$ cat src/rtl/piece_queue.sv
// Piece preview queue: a DEPTH-entry FIFO of tetromino types fed from an upstream LFSR word.
// Define PIECE_QUEUE_BAG7_EN to add the 7-bag randomizer, which rejects types already used in the current bag.
module piece_queue #(
  parameter int DEPTH = 4
) (
  input  logic       clk,
  input  logic       reset,
  input  logic [9:0] rnd,
  input  logic       take,
  output logic [2:0] piece,
  output logic       valid,
  output logic [2:0] next_piece,
  output logic       next_valid,
  output logic [3:0] count
);

  localparam logic [3:0] DEPTH_C = 4'(DEPTH);

  typedef enum logic {FILL, FULL} state_e;

  state_e     state_q;
  logic [2:0] slot_q [DEPTH];
  logic [2:0] slot_d [DEPTH];
  logic [3:0] count_q, count_d, wr_idx;
  logic [2:0] piece_q, next_piece_q;
  logic       valid_q, next_valid_q;
  logic [2:0] cand;
  logic       accept, pop, push;
  logic       unused_rnd;

  assign cand       = rnd[2:0];
  assign unused_rnd = ^rnd[9:3];

`ifdef PIECE_QUEUE_BAG7_EN
  logic [6:0] mask_q, mask_d, mask_set;
  logic [7:0] reject_vec;

  // Type 7 is folded into the lookup as a permanently "used" entry.
  assign reject_vec = {1'b1, mask_q};
  assign accept     = !reject_vec[cand];
  assign mask_set   = mask_q | (7'd1 << cand);

  always_comb begin
    mask_d = mask_q;
    if (push) mask_d = (mask_set == 7'h7F) ? 7'd0 : mask_set;
  end
`else
  assign accept = (cand != 3'd7);
`endif

  assign pop  = take && valid_q;
  assign push = accept && ((state_q == FILL) || pop);

  always_comb begin
    slot_d = slot_q;
    if (pop) begin
      for (int i = 0; i < DEPTH - 1; i++) slot_d[i] = slot_q[i+1];
      slot_d[DEPTH-1] = 3'd0;
    end
    wr_idx = count_q - {3'd0, pop};
    if (push) begin
      for (int i = 0; i < DEPTH; i++)
        if (4'(i) == wr_idx) slot_d[i] = cand;
    end
    count_d = count_q + {3'd0, push} - {3'd0, pop};
  end

  always_ff @(posedge clk) begin
    if (reset) begin
      state_q      <= FILL;
      count_q      <= 4'd0;
      piece_q      <= 3'd0;
      next_piece_q <= 3'd0;
      valid_q      <= 1'b0;
      next_valid_q <= 1'b0;
      for (int i = 0; i < DEPTH; i++) slot_q[i] <= 3'd0;
`ifdef PIECE_QUEUE_BAG7_EN
      mask_q       <= 7'd0;
`endif
    end else begin
      count_q      <= count_d;
      slot_q       <= slot_d;
      valid_q      <= (count_d != 4'd0);
      next_valid_q <= (count_d >= 4'd2);
      piece_q      <= (count_d != 4'd0) ? slot_d[0] : 3'd0;
      next_piece_q <= (count_d >= 4'd2) ? slot_d[1] : 3'd0;
`ifdef PIECE_QUEUE_BAG7_EN
      mask_q       <= mask_d;
`endif
      case (state_q)
        FILL: if (count_d == DEPTH_C) state_q <= FULL;
        FULL: if (pop && !push)       state_q <= FILL;
        default:                      state_q <= FILL;
      endcase
    end
  end

  assign piece      = piece_q;
  assign valid      = valid_q;
  assign next_piece = next_piece_q;
  assign next_valid = next_valid_q;
  assign count      = count_q;

endmodule

$ cat config.mk
export PLATFORM = asap7
export DESIGN_NAME = piece_queue
export DESIGN_NICKNAME = d
export VERILOG_FILES = /design/src/rtl/piece_queue.sv
export SDC_FILE = /design/constraint.sdc
export NUM_CORES = 1
export LEC_CHECK = 0
export ABC_AREA = 1
export BUFFER_PORTS_ARGS = -buffer_cell BUFx4_ASAP7_75t_R
export CAP_MARGIN = 5
export CORE_ASPECT_RATIO = 1.2
export CORE_UTILIZATION = 51
export CORNER = TC
export CTS_CLUSTER_DIAMETER = 25
export DETAILED_ROUTE_END_ITERATION = 8
export PLACE_DENSITY = 0.84
export SYNTH_ARGS = -nofsm -noshare
export SYNTH_HDL_FRONTEND = slang
export SYNTH_SLANG_ARGS = --single-unit
$ cat constraint.sdc
# times in ps, capacitances in fF
create_clock -name clk -period 345 [get_ports clk]
set_clock_uncertainty 15 [all_clocks]
set_input_delay 34.5 -clock clk [delete_from_list [all_inputs] [get_ports clk]]
set_output_delay 34.5 -clock clk [all_outputs]
set_load 1 [all_outputs]
$ cat asap7_excerpts/config.mk
# Some lines of asap7/config.mk
# The design's config.mk overrides what is set with ?=.
export DONT_USE_CELLS          = *x1p*_ASAP7* *xp*_ASAP7*
export DONT_USE_CELLS          += SDF* ICG*
export PLACE_DENSITY ?= 0.60
export MIN_ROUTING_LAYER       ?= M2
export MIN_CLK_ROUTING_LAYER   ?= M4
export MAX_ROUTING_LAYER       ?= M7
$ cat asap7_excerpts/tech.lef
# Some lines of asap7/lef/asap7_tech_1x_201209.lef
LAYER M1
  TYPE ROUTING ;
  DIRECTION VERTICAL ;
  PITCH 0.036 ;
  WIDTH 0.018 ;
END M1
LAYER M2
  TYPE ROUTING ;
  DIRECTION HORIZONTAL ;
  WIDTH 0.018 ;
  PITCH 0.045 0.036 ;
END M2
LAYER M3
  TYPE ROUTING ;
  DIRECTION VERTICAL ;
  PITCH 0.036 ;
  WIDTH 0.018 ;
END M3
LAYER M4
  TYPE ROUTING ;
  DIRECTION HORIZONTAL ;
  PITCH 0.048 ;
  WIDTH 0.024 ;
END M4
LAYER M5
  TYPE ROUTING ;
  DIRECTION VERTICAL ;
  PITCH 0.048 ;
  WIDTH 0.024 ;
END M5
LAYER M6
  TYPE ROUTING ;
  DIRECTION HORIZONTAL ;
  PITCH 0.064 ;
  WIDTH 0.032 ;
END M6
LAYER M7
  TYPE ROUTING ;
  DIRECTION VERTICAL ;
  PITCH 0.064 ;
  WIDTH 0.032 ;
  TYPE ROUTING ;
  DIRECTION VERTICAL ;
END M7
# Some lines of asap7/lef/asap7sc7p5t_28_R_1x_220121a.lef
SITE asap7sc7p5t
  CLASS CORE ;
  SIZE 0.054 BY 0.270 ;
END asap7sc7p5t
$ cat asap7_excerpts/setRC.tcl
# Some lines of asap7/setRC.tcl
# kohm/um and fF/um, for estimates until the routed wires are extracted.
set_layer_rc -layer M2 -resistance 4.62311E-02 -capacitance 1.84542E-01
set_layer_rc -layer M3 -resistance 3.63251E-02 -capacitance 1.53955E-01
set_layer_rc -layer M4 -resistance 2.03083E-02 -capacitance 1.89434E-01
set_layer_rc -layer M5 -resistance 1.93005E-02 -capacitance 1.71593E-01
set_layer_rc -layer M6 -resistance 1.18619E-02 -capacitance 1.76146E-01
set_layer_rc -layer M7 -resistance 1.25311E-02 -capacitance 1.47030E-01
set_wire_rc -signal -resistance 3.23151E-02 -capacitance 1.73323E-01
set_wire_rc -clock -resistance 5.13971E-02 -capacitance 1.44549E-01
$ cat asap7_excerpts/cells.lib
/* An excerpt, not the whole library; the values are those that the flow read. Cells: for some kinds
   of gate, the type with the most total area after synthesis of run 1. Some cells of the worst
   setup path after layout of run 1 are included. Delay tables are given for some arcs of that path,
   cut to the rows and columns near its slews and loads. The other tables are samples, cut to their
   first index points. All files have the units and conditions of the first. Other cells, attributes
   and tables are omitted. */
/* asap7/lib/NLDM/asap7sc7p5t_AO_RVT_TT_nldm_211120.lib.gz */
library (asap7sc7p5t_AO_RVT_TT_nldm_211120) {
  delay_model : table_lookup;
  capacitive_load_unit (1,ff);
  leakage_power_unit : "1pW";
  time_unit : "1ps";
  voltage_unit : "1V";
  input_threshold_pct_fall : 50;
  input_threshold_pct_rise : 50;
  nom_temperature : 25;
  nom_voltage : 0.7;
  output_threshold_pct_fall : 50;
  output_threshold_pct_rise : 50;
  slew_lower_threshold_pct_fall : 10;
  slew_lower_threshold_pct_rise : 10;
  slew_upper_threshold_pct_fall : 90;
  slew_upper_threshold_pct_rise : 90;
  operating_conditions (PVT_0P7V_25C) {
    process : 1;
    temperature : 25;
    voltage : 0.7;
  }
  cell (AOI21x1_ASAP7_75t_R) {
    area : 0.11664;
    leakage_power () {
      value : 126.959;
    }
    pin (Y) {
      direction : output;
      function : "(!A1 * !B) + (!A2 * !B)";
    }
    pin (A1) {
      direction : input;
      capacitance : 1.11252;
    }
    pin (A2) {
      direction : input;
      capacitance : 0.963289;
    }
    pin (B) {
      direction : input;
      capacitance : 1.13437;
    }
  }
}
/* asap7/lib/NLDM/asap7sc7p5t_INVBUF_RVT_TT_nldm_220122.lib.gz */
library (asap7sc7p5t_INVBUF_RVT_TT_nldm_211120) {
  lu_table_template (delay_template_7x7_x1) {
    variable_1 : input_net_transition;
    variable_2 : total_output_net_capacitance;
  }
  cell (INVx1_ASAP7_75t_R) {
    area : 0.04374;
    leakage_power () {
      value : 51.1588;
    }
    pin (Y) {
      direction : output;
      function : "!A";
    }
    pin (A) {
      direction : input;
      capacitance : 0.619928;
    }
  }
  cell (INVx5_ASAP7_75t_R) {
    area : 0.10206;
    pin (Y) {
      direction : output;
      function : "!A";
      timing () {
        related_pin : "A";
        timing_sense : negative_unate;
        timing_type : combinational;
        cell_rise (delay_template_7x7_x1) {
          index_1 ("40, 80");
          index_2 ("2.88, 5.76, 11.52");
          values ( \
            "13.8627, 18.4145, 25.2708", \
            "18.6264, 24.9926, 34.5325" \
          );
        }
      }
    }
    pin (A) {
      direction : input;
      capacitance : 2.90749;
    }
  }
}
/* asap7/lib/NLDM/asap7sc7p5t_OA_RVT_TT_nldm_211120.lib.gz */
library (asap7sc7p5t_OA_RVT_TT_nldm_211120) {
  cell (OAI21x1_ASAP7_75t_R) {
    area : 0.11664;
    leakage_power () {
      value : 140.085;
    }
    pin (Y) {
      direction : output;
      function : "(!A1 * !A2) + (!B)";
    }
    pin (A1) {
      direction : input;
      capacitance : 1.1124;
    }
    pin (A2) {
      direction : input;
      capacitance : 0.952497;
    }
    pin (B) {
      direction : input;
      capacitance : 1.25069;
    }
  }
}
/* asap7/lib/NLDM/asap7sc7p5t_SEQ_RVT_TT_nldm_220123.lib */
library (asap7sc7p5t_SEQ_RVT_TT_nldm_220123) {
  lu_table_template (delay_template_7x7) {
    variable_1 : input_net_transition;
    variable_2 : total_output_net_capacitance;
  }
  power_lut_template (passive_power_template_7x1) {
    variable_1 : input_transition_time;
  }
  cell (DFFHQNx1_ASAP7_75t_R) {
    area : 0.2916;
    leakage_power () {
      value : 229.737;
    }
    pin (QN) {
      direction : output;
      function : "IQN";
      timing () {
        related_pin : "CLK";
        timing_sense : non_unate;
        timing_type : rising_edge;
        cell_fall (delay_template_7x7) {
          index_1 ("40, 80, 160");
          index_2 ("2.88, 5.76, 11.52");
          values ( \
            "69.5821, 82.014, 102.663", \
            "77.3232, 89.7627, 110.403", \
            "87.7537, 100.194, 120.85" \
          );
        }
      }
    }
    pin (CLK) {
      direction : input;
      capacitance : 0.474736;
      internal_power () {
        when : "(!D * !QN)";
        fall_power (passive_power_template_7x1) {
          index_1 ("5, 10");
          values ( \
            "0.573837, 0.570405" \
          );
        }
      }
    }
    pin (D) {
      direction : input;
      capacitance : 0.558822;
    }
    ff (IQN,IQNN) {
      clocked_on : "CLK";
      next_state : "!D";
    }
  }
}
/* asap7/lib/NLDM/asap7sc7p5t_SIMPLE_RVT_TT_nldm_211120.lib.gz */
library (asap7sc7p5t_SIMPLE_RVT_TT_nldm_211120) {
  lu_table_template (delay_template_7x7_x1) {
    variable_1 : input_net_transition;
    variable_2 : total_output_net_capacitance;
  }
  cell (NAND2x2_ASAP7_75t_R) {
    area : 0.1458;
    pin (Y) {
      direction : output;
      function : "(!A) + (!B)";
      timing () {
        related_pin : "B";
        timing_sense : negative_unate;
        timing_type : combinational;
        cell_rise (delay_template_7x7_x1) {
          index_1 ("5, 10");
          index_2 ("2.88, 5.76, 11.52");
          values ( \
            "11.6375, 17.5814, 29.141", \
            "13.3457, 19.2224, 30.8196" \
          );
        }
      }
    }
    pin (A) {
      direction : input;
      capacitance : 1.92205;
    }
    pin (B) {
      direction : input;
      capacitance : 2.03952;
    }
  }
  cell (NOR2x1_ASAP7_75t_R) {
    area : 0.08748;
    leakage_power () {
      value : 82.0628;
    }
    pin (Y) {
      direction : output;
      function : "(!A * !B)";
    }
    pin (A) {
      direction : input;
      capacitance : 1.00136;
    }
    pin (B) {
      direction : input;
      capacitance : 1.01718;
    }
  }
  cell (NOR2x2_ASAP7_75t_R) {
    area : 0.1458;
    pin (Y) {
      direction : output;
      function : "(!A * !B)";
      timing () {
        related_pin : "B";
        timing_sense : negative_unate;
        timing_type : combinational;
        cell_fall (delay_template_7x7_x1) {
          index_1 ("20, 40, 80");
          index_2 ("2.88, 5.76, 11.52");
          values ( \
            "14.945, 20.0166, 29.4381", \
            "19.7415, 26.3428, 36.6075", \
            "26.1443, 35.2838, 48.8873" \
          );
        }
      }
    }
    pin (A) {
      direction : input;
      capacitance : 1.93079;
    }
    pin (B) {
      direction : input;
      capacitance : 2.05083;
    }
  }
  cell (OR3x2_ASAP7_75t_R) {
    area : 0.10206;
    pin (Y) {
      direction : output;
      function : "(A) + (B) + (C)";
      timing () {
        related_pin : "A";
        timing_sense : positive_unate;
        timing_type : combinational;
        cell_fall (delay_template_7x7_x1) {
          index_1 ("20, 40, 80");
          index_2 ("2.88, 5.76, 11.52");
          values ( \
            "40.5017, 47.1283, 58.1856", \
            "46.6006, 53.2146, 64.2504", \
            "56.7362, 63.5344, 74.794" \
          );
        }
      }
    }
    pin (A) {
      direction : input;
      capacitance : 0.59146;
    }
    pin (B) {
      direction : input;
      capacitance : 0.551112;
    }
    pin (C) {
      direction : input;
      capacitance : 0.58047;
    }
  }
}
* The excerpt's cells in the synthesized netlist of run 1 *
cells by type
  library cell      number  area of all instances (µm²)
  DFFHQNx1          25      7.290
  AOI21x1           15      1.750
  OAI21x1           14      1.633
  NOR2x1            17      1.487
  NOR2x2            8       1.166
  INVx1             24      1.050
  NAND2x2           5       0.729
  INVx5             1       0.102
  OR3x2             1       0.102
  other types (18)  58      6.809
  total             168     22.118

* Slew, load and delay along the final worst setup path of run 1 *
Extracted parasitics: loads include the wires, and delays are computed at the effective capacitance, not at the whole load.

launch
  path type = reg2reg
  clock arrival at the launching flip-flop = 48.8 ps

arcs
  library cell  timing arc  edge in and out  input wire delay (ps)  input slew (ps)  load capacitance (fF)  arc delay (ps)
  DFFHQNx1      CLK to QN   rise to fall     0.0                    40.1             3.66                   72.8
  INVx5         A to Y      fall to rise     0.3                    41.1             4.69                   16.7
  NAND2x2       B to Y      rise to fall     0.4                    20.0             4.55                   15.6
  BUFx4f        A to Y      fall to fall     0.8                    20.7             17.57                  35.5
  OR3x2         A to Y      fall to fall     0.9                    36.9             3.72                   47.5
  AND2x4        A to Y      fall to fall     0.2                    23.1             2.10                   24.9
  NAND2x2       B to Y      fall to rise     0.1                    9.0              7.52                   21.8
  NOR2x2        B to Y      rise to fall     1.3                    41.9             3.77                   22.0
  AO21x1        A1 to Y     fall to fall     0.3                    25.1             2.14                   31.3
  NOR2x2        A to Y      fall to rise     0.3                    20.1             0.75                   11.8

at the end point
  arrival = 353.3 ps
  data required time = 368.0 ps
  path slack = 14.7 ps

==> results.toml, run 1 <==
[status]
status = "complete, no violations"

[cts]
cts_inserted_buffers = 3
clock_path_buffers = 2
clk_pin_slew_worst_paths_ps = 40
cts_tree = "done"
clk_latency_ps = 49
clkSinkCount = 25
cts.htree.levels = 1
root_buffer = "BUFx2"

[logic_synthesis]
yosysTopAreaCell = "DFFHQNx1"
seq_area_frac_synth = 0.330
ys.flop_type = "DFFHQNx1"
async_flop_share = 0
ys_ff_latch = 25
syn-num-nets = 182
ys_top_cells_by_area = "DFFHQNx1, AOI21x1, OAI21x1"
syn_avg_cell_area_sq_um = 0.132
synth_top_area_frac = 0.330
yosysWarnings = 1
synth_area_sq_um = 22.1
synth_cell_type_count = 27
synthCells = 168

[sta]
min_period_ps = 330
tightest_slew_ps = 74.1
fin_crit_sh = 0.957
report.final.slew_viol_count = 0
rsz0062_at_grt = "false"
slew_headroom = 0.768
fin_setup_tns_ps = 0
max_freq_ghz = 3.03
whs_ps = 9.96
hold_viol_final = 0
finalSetupViolations = 0

[cells_and_area]
diodes = 0
syn_to_final_growth_pct = 18.1
drive_above_1_share = 0.372
fin_nets = 211
n_fill_cell = 194

[power]
power_density_nw_per_um2 = 21200
total_leakage_power_nw = 21.9
ir_drop_mv = 4.62

[routing]
top_layer_used = "M5"
drtIter0Drc = 40
firstDrtPassIters = 3
drc = 0
drtAntennaViolNets = 0
via_count = 1325
wl_m2_um = 121
wirelength_um = 329
avgViaCountPerCell = 5.34
routed-wl-m4_um = 24
wire_per_inst_um = 1.33
wl_m3_um = 177

[worst_hold_path]
hp-class = "primary input to flop"

[floorplan]
coreArea_sq_um = 41.7
io_pins = 25
die_h_um = 9.21
start_util = 0.530
die_area_sq_um = 73.8
num_rows = 26
die-width_um = 8.01

[setup_path]
path_cells = "INVx5, NAND2x2, BUFx4f, OR3x2, AND2x4, NAND2x2, NOR2x2, AO21x1, NOR2x2"
r2r_slack_ps = 15
cp_slowest_cell = "DFFHQNx1"
critPathMaxFanout = 19
start_kind = "flop"
critPathArrivalTime_ps = 353
crit_required_ps = 368
critPathKind = "flop to flop"
crit_path_end_kind = "flop"
cpPeakStageDelay_ps = 73

[grt]
grt_pass1_wl_um = 589
grt_pass1_vias = 1345
grt_max_degree = 20
grt-ovfl-total = 0
track_usage = 0.0618

[place]
gp_congestion = 0.528
dp_hpwl_um = 290
port-buffer-count = 17

[run]
drv_cap = 0
repair_timing:
item | CTS | global route
setup buffers | 0 | 4
hold buffers | 4 | 0
endpoints found under the setup margin | 0 | 16
hold endpoints to repair | 11 | 0
resized for setup | 0 | 1
cell usage after synthesis, types with 2 or more instances:
cell type / n
XOR2x2: 5
AND2x4: 2
NAND3x1: 5
NAND2x1: 6
INVx3: 2
INVx1: 24
DFFHQNx1: 25
NAND2x2: 5
INVx2: 4
AO21x1: 13
BUFx2: 4
AOI21x1: 15
OAI21x1: 14
NOR2x1: 17
OA21x2: 6
NOR3x1: 2
NAND3x2: 2
NOR2x2: 8
through the flow:
stage	util	instance area, sq um	cells	total power, W	setup slack [ps]
detailed placement	0.603	25.2	236	0.000517	5.24
CTS	0.617	25.7	244	0.000551	3.34
global placement	0.603	25.2	236	0.000510	10.3
finish	0.627	26.1	248	0.000554	14.7
global route	0.627	26.1	248	0.000578	0.812
floorplan	-	22.1	168	0.000462	11.2
critical path: cells and delay by family, from the launching register on:
| family | cells | cell delay, ps |
|---|---|---|
| simple gates | 6 | 143 |
| buf+inv | 2 | 52 |
| flops | 1 | 73 |
| compound gates | 1 | 31 |
placed cells by master (no fill, tap or decap), types with 2 or more instances in the layout:
cell / count
AND2x4: 2
NAND3x2: 2
NAND3x1: 5
NOR2x2: 8
NOR2x1: 17
AOI21x1: 15
NAND2x1: 6
NAND2x2: 5
AO21x1: 13
INVx3: 2
OA21x2: 6
BUFx2: 8
OAI21x1: 14
NOR3x1: 2
BUFx4: 17
INVx1: 24
BUFx3: 8
INVx2: 4
DFFHQNx1: 25
XOR2x2: 5
cell families after synthesis:
logic type               count (synthesis)  share of synthesized area
buffers and inverters                   37                     0.0982
adder cells (fa/ha/maj)                  1                    0.00923
AO/OA/AOI/OAI                           48                      0.232
flip-flops                              25                      0.330
AND/OR/NAND/NOR                         51                      0.287
XOR/XNOR                                 6                     0.0435
flip-flops by register name, summed over array words and instances (netlist names):
| register | cells |
|---|---|
| next_valid | 1 |
| next_piece | 3 |
| slot_q | 12 |
| count | 4 |
| piece | 3 |
| valid | 1 |
| state_q | 1 |
metal layers:
layer  global-route usage  vias to the layer above
M1                      -                      577
M2                  0.125                      693
M3                  0.137                       48
M4                 0.0215                        7
M5                 0.0143                        0
M6                      0                        0
M7                      0                        -
report_power, final:
part	total [W]	switching, W	internal (W)
Combinational	0.000351	0.000198	0.000152
Clock	0.0000361	0.0000242	0.0000119
Sequential	0.000168	0.0000214	0.000146
cell type report:
cell class / count / area (sq um) / share of cell area
well taps: 52 / 1.52 / 0.0580
multi-input cells: 106 / 12.7 / 0.484
flip-flops and latches: 25 / 7.29 / 0.279
clock buffers: 4 / 0.292 / 0.0112
repair buffers: 30 / 2.84 / 0.109
inverters: 31 / 1.53 / 0.0586
path summary, 6_finish.rpt:
check | from | endpoint | depth (start not counted)
worst max-delay path | valid | slot_q[2] | 9
worst min-delay path | reset | state_q | 3
worst max register to register | valid | slot_q[2] | 9
worst min register to register | slot_q[2] | slot_q[2] | 2
(Power assumes the default switching activity.)
==> run 2: changes to the inputs <==
--- a/config.mk
+++ b/config.mk
@@ -14,6 +14,7 @@
 export CTS_CLUSTER_DIAMETER = 25
 export DETAILED_ROUTE_END_ITERATION = 8
 export PLACE_DENSITY = 0.84
+export SETUP_SLACK_MARGIN = 15.0
 export SYNTH_ARGS = -nofsm -noshare
 export SYNTH_HDL_FRONTEND = slang
 export SYNTH_SLANG_ARGS = --single-unit
==> run 2 against run 1 <==
Sequential share of layout area is 0.29 points lower. Die area unchanged. Non-clock buffer count is 2 higher. Routed wire length rose by 7.0%. Clock-buffer cell count is the same. Sequential cell count unchanged. Clock power up 2%. Combinational power up 4%. Largest power group unchanged.
==> results.toml, run 2 (synthesis gave the netlist of run 1 again) <==
[setup_path]
r2r_slack_ps = 23
crit_path_end_kind = "flop"
r2r_start = "valid"
crit_required_ps = 369
critPathArrivalTime_ps = 346
critPathKind = "flop to flop"
start_kind = "flop"
reg2reg_to = "slot_q[0]"
critPathMaxFanout = 19
rr_worst_depth = 9

[cells_and_area]
final_cells = 250
final_cell_mix = "DFFHQNx1, INVx1, NOR2x1, BUFx4, AOI21x1"
fin_nets = 213
drive_above_1_share = 0.384
largest_reg_flops = 12
diodes = 0
n_fill_cell = 196
syn_to_final_growth_pct = 19.4
final_area_sq_um = 26.4
layout_commonest_cell = "DFFHQNx1"
regMostFlops = "slot_q"

[cts]
clk_pin_slew_worst_paths_ps = 41
cts.htree.levels = 1
cts_tree = "done"
root_buffer = "BUFx2"
clock_path_buffers = 2
clk_latency_ps = 49
clkSinkCount = 25
cts_inserted_buffers = 3

[power]
p_comb_frac = 0.641
power_density_nw_per_um2 = 21600
clkPwrFrac = 0.065
p_seq_frac = 0.294
total_leakage_power_nw = 22.4
ir_drop_mv = 4.13
switching_share = 0.435
switching_power_w = 0.000248
p_int_w = 0.000323

[place]
placedCellCount = 237
place_area_sq_um = 25.3
port-buffer-count = 17
dp_hpwl_um = 290
gp_congestion = 0.536

[sta]
rsz0062_at_grt = "true"
slew_headroom = 0.766
min_period_ps = 322
max_freq_ghz = 3.11
fin_crit_sh = 0.933
tightest_slew_ps = 74.8
hold_viol_final = 0
fin_setup_tns_ps = 0
finalSetupViolations = 0
report.final.slew_viol_count = 0

[worst_hold_path]
hold_start = "reset"
hold_end = "valid"
hp-class = "primary input to flop"
hold_depth = 3

[routing]
via_count = 1347
wl_m2_um = 126
drtAntennaViolNets = 0
wl_m3_um = 194
wirelength_um = 352
routed-wl-m4_um = 25
avgViaCountPerCell = 5.39
firstDrtPassIters = 2
drc = 0
wire_per_inst_um = 1.41
drtIter0Drc = 42

[grt]
track_usage = 0.0615
grt_pass1_vias = 1374
grt_pass1_wl_um = 588
grt-ovfl-total = 0
grt_max_degree = 20

[floorplan]
num_rows = 26
die_area_sq_um = 73.8
die_h_um = 9.21
coreArea_sq_um = 41.7
io_pins = 25
start_util = 0.530
die-width_um = 8.01

[run]
drv_cap = 0

[status]
status = "complete, no violations"
run 2: cell types whose count changed in the layout (fill, tap and decap cells not counted), sizes merged:
| cell | change |
|---|---|
| BUF | +2 |
run 2: layout make-up:
cell class | instances | area (sq um) | area share
inverters | 31 | 1.53 | 0.0580
clock buffers | 4 | 0.292 | 0.0110
well taps | 52 | 1.52 | 0.0574
multi-input cells | 106 | 12.7 | 0.480
flip-flops and latches | 25 | 7.29 | 0.276
repair buffers | 32 | 3.11 | 0.118
run 2: what timing repair did:
action,4_1_cts,5_1_grt
hold endpoints to repair,11,0
pin swaps,1,2
setup endpoints to repair,14,14
setup buffers,2,3
gates resized for setup,1,1
hold buffers,4,0
run 2: worst max path at each step:
stage,from,end,cells past startpoint
after floorplan,valid,next_valid,10
after CTS,valid,slot_q[0],9
after global placement,valid,piece[0],10
after global routing,valid,slot_q[0],10
after detailed placement,valid,piece[0],10
final,valid,slot_q[0],9
run 2: power groups by stage:
stage          Clock [W]  Sequential (W)  Combinational, W
6_report       0.0000369        0.000168          0.000366
5_1_grt        0.0000389        0.000170          0.000382
4_1_cts        0.0000372        0.000168          0.000353
3_5_place_dp           0        0.000173          0.000345
3_3_place_gp           0        0.000172          0.000338
2_1_floorplan          0        0.000163          0.000300
run 2: worst max-delay path, cell delays in order, from the launching register on:
cell and delay [ps]:
DFFHQNx1 73, INVx5 17, NAND2x2 15, BUFx6f 30, OR3x2 45, AND2x4 25, NAND2x2 22, NOR2x2 22
AO21x1 31, NOR2x2 12
run 2: metrics by stage:
stage	hold WS [ps]	power (W)	util	setup WS (ps)
floorplan	28.2	0.000463	-	15.3
global placement	54.7	0.000511	0.606	11.1
detailed placement	55.8	0.000518	0.606	5.56
CTS	10.1	0.000558	0.625	17.2
global route	10.9	0.000591	0.633	12.9
finish	11.6	0.000571	0.633	23.0
run 2: per-layer routing:
layer / vias up / part of all wire / track usage
M7: - / 0 / 0
M6: 0 / 0 / 0
M5: 0 / 0.014 / 0.0155
M4: 7 / 0.071 / 0.0187
M3: 48 / 0.55 / 0.137
M2: 711 / 0.36 / 0.124
M1: 581 / - / -
==> run 3: changes to the inputs <==
--- a/config.mk
+++ b/config.mk
@@ -11,8 +11,8 @@
 export CORE_ASPECT_RATIO = 1.2
 export CORE_UTILIZATION = 51
 export CORNER = TC
-export CTS_CLUSTER_DIAMETER = 25
 export DETAILED_ROUTE_END_ITERATION = 8
+export GPL_TIMING_DRIVEN = 0
 export PLACE_DENSITY = 0.84
 export SETUP_SLACK_MARGIN = 15.0
 export SYNTH_ARGS = -nofsm -noshare
==> run 3 against run 2 <==
Routed wire length up 12%. Sequential cell count unchanged. Worst setup slack worse by 7.6 ps. Non-clock buffer count grew 14. Sequential power fell by 4%. Critical path depth is 2 higher. Global-route usage grew 0.66 points. Critical endpoint is now valid. Largest power group unchanged. Highest routed layer unchanged.
==> results.toml, run 3 (synthesis gave the netlist of run 1 again) <==
[place]
placedCellCount = 237
gp_congestion = 0.519
dp_hpwl_um = 308
place_area_sq_um = 25.4
place_ws_ps = -5.38
port-buffer-count = 17

[cells_and_area]
diodes = 0
fin_nets = 227
largest_reg_flops = 12
regMostFlops = "slot_q"
syn_to_final_growth_pct = 25.6
layout_commonest_cell = "DFFHQNx1"
final_area_sq_um = 27.8
drive_above_1_share = 0.429
final_cells = 264
final_cell_mix = "DFFHQNx1, INVx1, BUFx3"

[setup_path]
crit_start = "valid"
cpPeakStageDelay_ps = 74
crit_cells = 11
cp_slowest_cell = "DFFHQNx1"
crit_path_end_kind = "flop"
critPathMaxFanout = 4
crit_buf_inv = 4
critPathTopFamily = "simple AND/OR/NAND/NOR gates"
critPathKind = "flop to flop"
start_kind = "flop"
r2r_start = "valid"
crit_top_cell = "AOI21x1"
path_cells = "INVx5, NAND2x2, BUFx12f, NAND3x2, AOI21x1, INVx2, FAx1, INVx1, AND2x2, AND2x4, AOI21x1"
critPathArrivalTime_ps = 353
rr_worst_depth = 11
crit_required_ps = 368

[sta]
slew_headroom = 0.821
fin_crit_sh = 0.955
whs_ps = 3.61
report.final.slew_viol_count = 0
hold_viol_final = 0
rsz0062_at_grt = "true"
worst_slack_ps = 15.4
min_period_ps = 330
max_freq_ghz = 3.03
tightest_slew_ps = 57.4
finalSetupViolations = 0

[power]
power_density_nw_per_um2 = 21800
total_leakage_power_nw = 24.3
ir_drop_mv = 4.18

[floorplan]
die-width_um = 8.01
num_rows = 26
io_pins = 25
die_area_sq_um = 73.8
die_h_um = 9.21
coreArea_sq_um = 41.7
start_util = 0.530

[routing]
routed-wl-m4_um = 26
wl_m3_um = 216
drtAntennaViolNets = 0
drtIter0Drc = 37
wirelength_um = 393
avgViaCountPerCell = 5.72
firstDrtPassIters = 2
via_count = 1509
drc = 0
wl_m2_um = 141
wire_per_inst_um = 1.49

[worst_hold_path]
hold_depth = 3
hold_start = "reset"
hp-class = "primary input to flop"

[cts]
cts_tree = "done"
clk_latency_ps = 49
root_buffer = "BUFx2"
cts_inserted_buffers = 3
cts.htree.levels = 1
clk_pin_slew_worst_paths_ps = 41
clock_path_buffers = 2
clkSinkCount = 25

[grt]
grt_pass1_vias = 1484
grt_max_degree = 14
track_usage = 0.0680
grt_pass1_wl_um = 648
grt-ovfl-total = 0

[run]
drv_cap = 0

[status]
status = "complete, no violations"
run 3: final timing paths:
check | slack [ps] | end
worst max-delay path | 15 | valid
worst min-delay path | 4 | slot_q[0]
worst max register to register | 15 | valid
worst min register to register | 57 | slot_q[0]
run 3: worst reg2reg max path, stage by stage, from the launching register on:
cell      delay (ps)
DFFHQNx1          74
INVx5             12
NAND2x2           21
BUFx12f           22
NAND3x2           11
AOI21x1           20
INVx2             13
FAx1              40
INVx1             22
AND2x2            29
AND2x4            24
AOI21x1           14
run 3: area by class of cell:
| type | count | area [sq um] |
|---|---|---|
| buffer | 6 | 0.642 |
| clock buffer | 4 | 0.292 |
| fill | 215 | 13.9 |
| inverter | 31 | 1.55 |
| multi-input combinational | 106 | 12.8 |
| sequential | 25 | 7.29 |
| tap | 52 | 1.52 |
| timing repair buffer | 40 | 3.70 |
run 3: per-layer routing:
metal  GRT usage  part of all wire
M2         0.131              0.36
M5        0.0189             0.020
M3         0.156              0.55
M6             0                 0
M4        0.0193             0.066
M7             0                 0
run 3: what timing repair did:
item / CTS / global route
pin swaps: 8 / 11
setup endpoints to repair: 9 / 18
endpoints found under the hold margin: 6 / 0
hold buffers: 3 / 0
resized for setup: 2 / 0
setup buffers: 10 / 10
run 3: per-stage QoR:
step           utilization  TNS [ps]  power (W)
3_3_place_gp         0.609         0   0.000509
3_5_place_dp         0.609     -27.1   0.000518
6_report             0.666         0   0.000605
4_1_cts              0.645         0   0.000579
5_1_grt              0.666         0   0.000627
2_1_floorplan            -         0   0.000463
run 3: report_power, final:
part           internal (W)  total (W)  switching [W]  leakage [nW]
sequential         0.000146   0.000161      0.0000149          5.61
clock             0.0000119  0.0000365      0.0000247         0.273
combinational      0.000188   0.000407       0.000219          18.4
total              0.000346   0.000605       0.000259          24.3
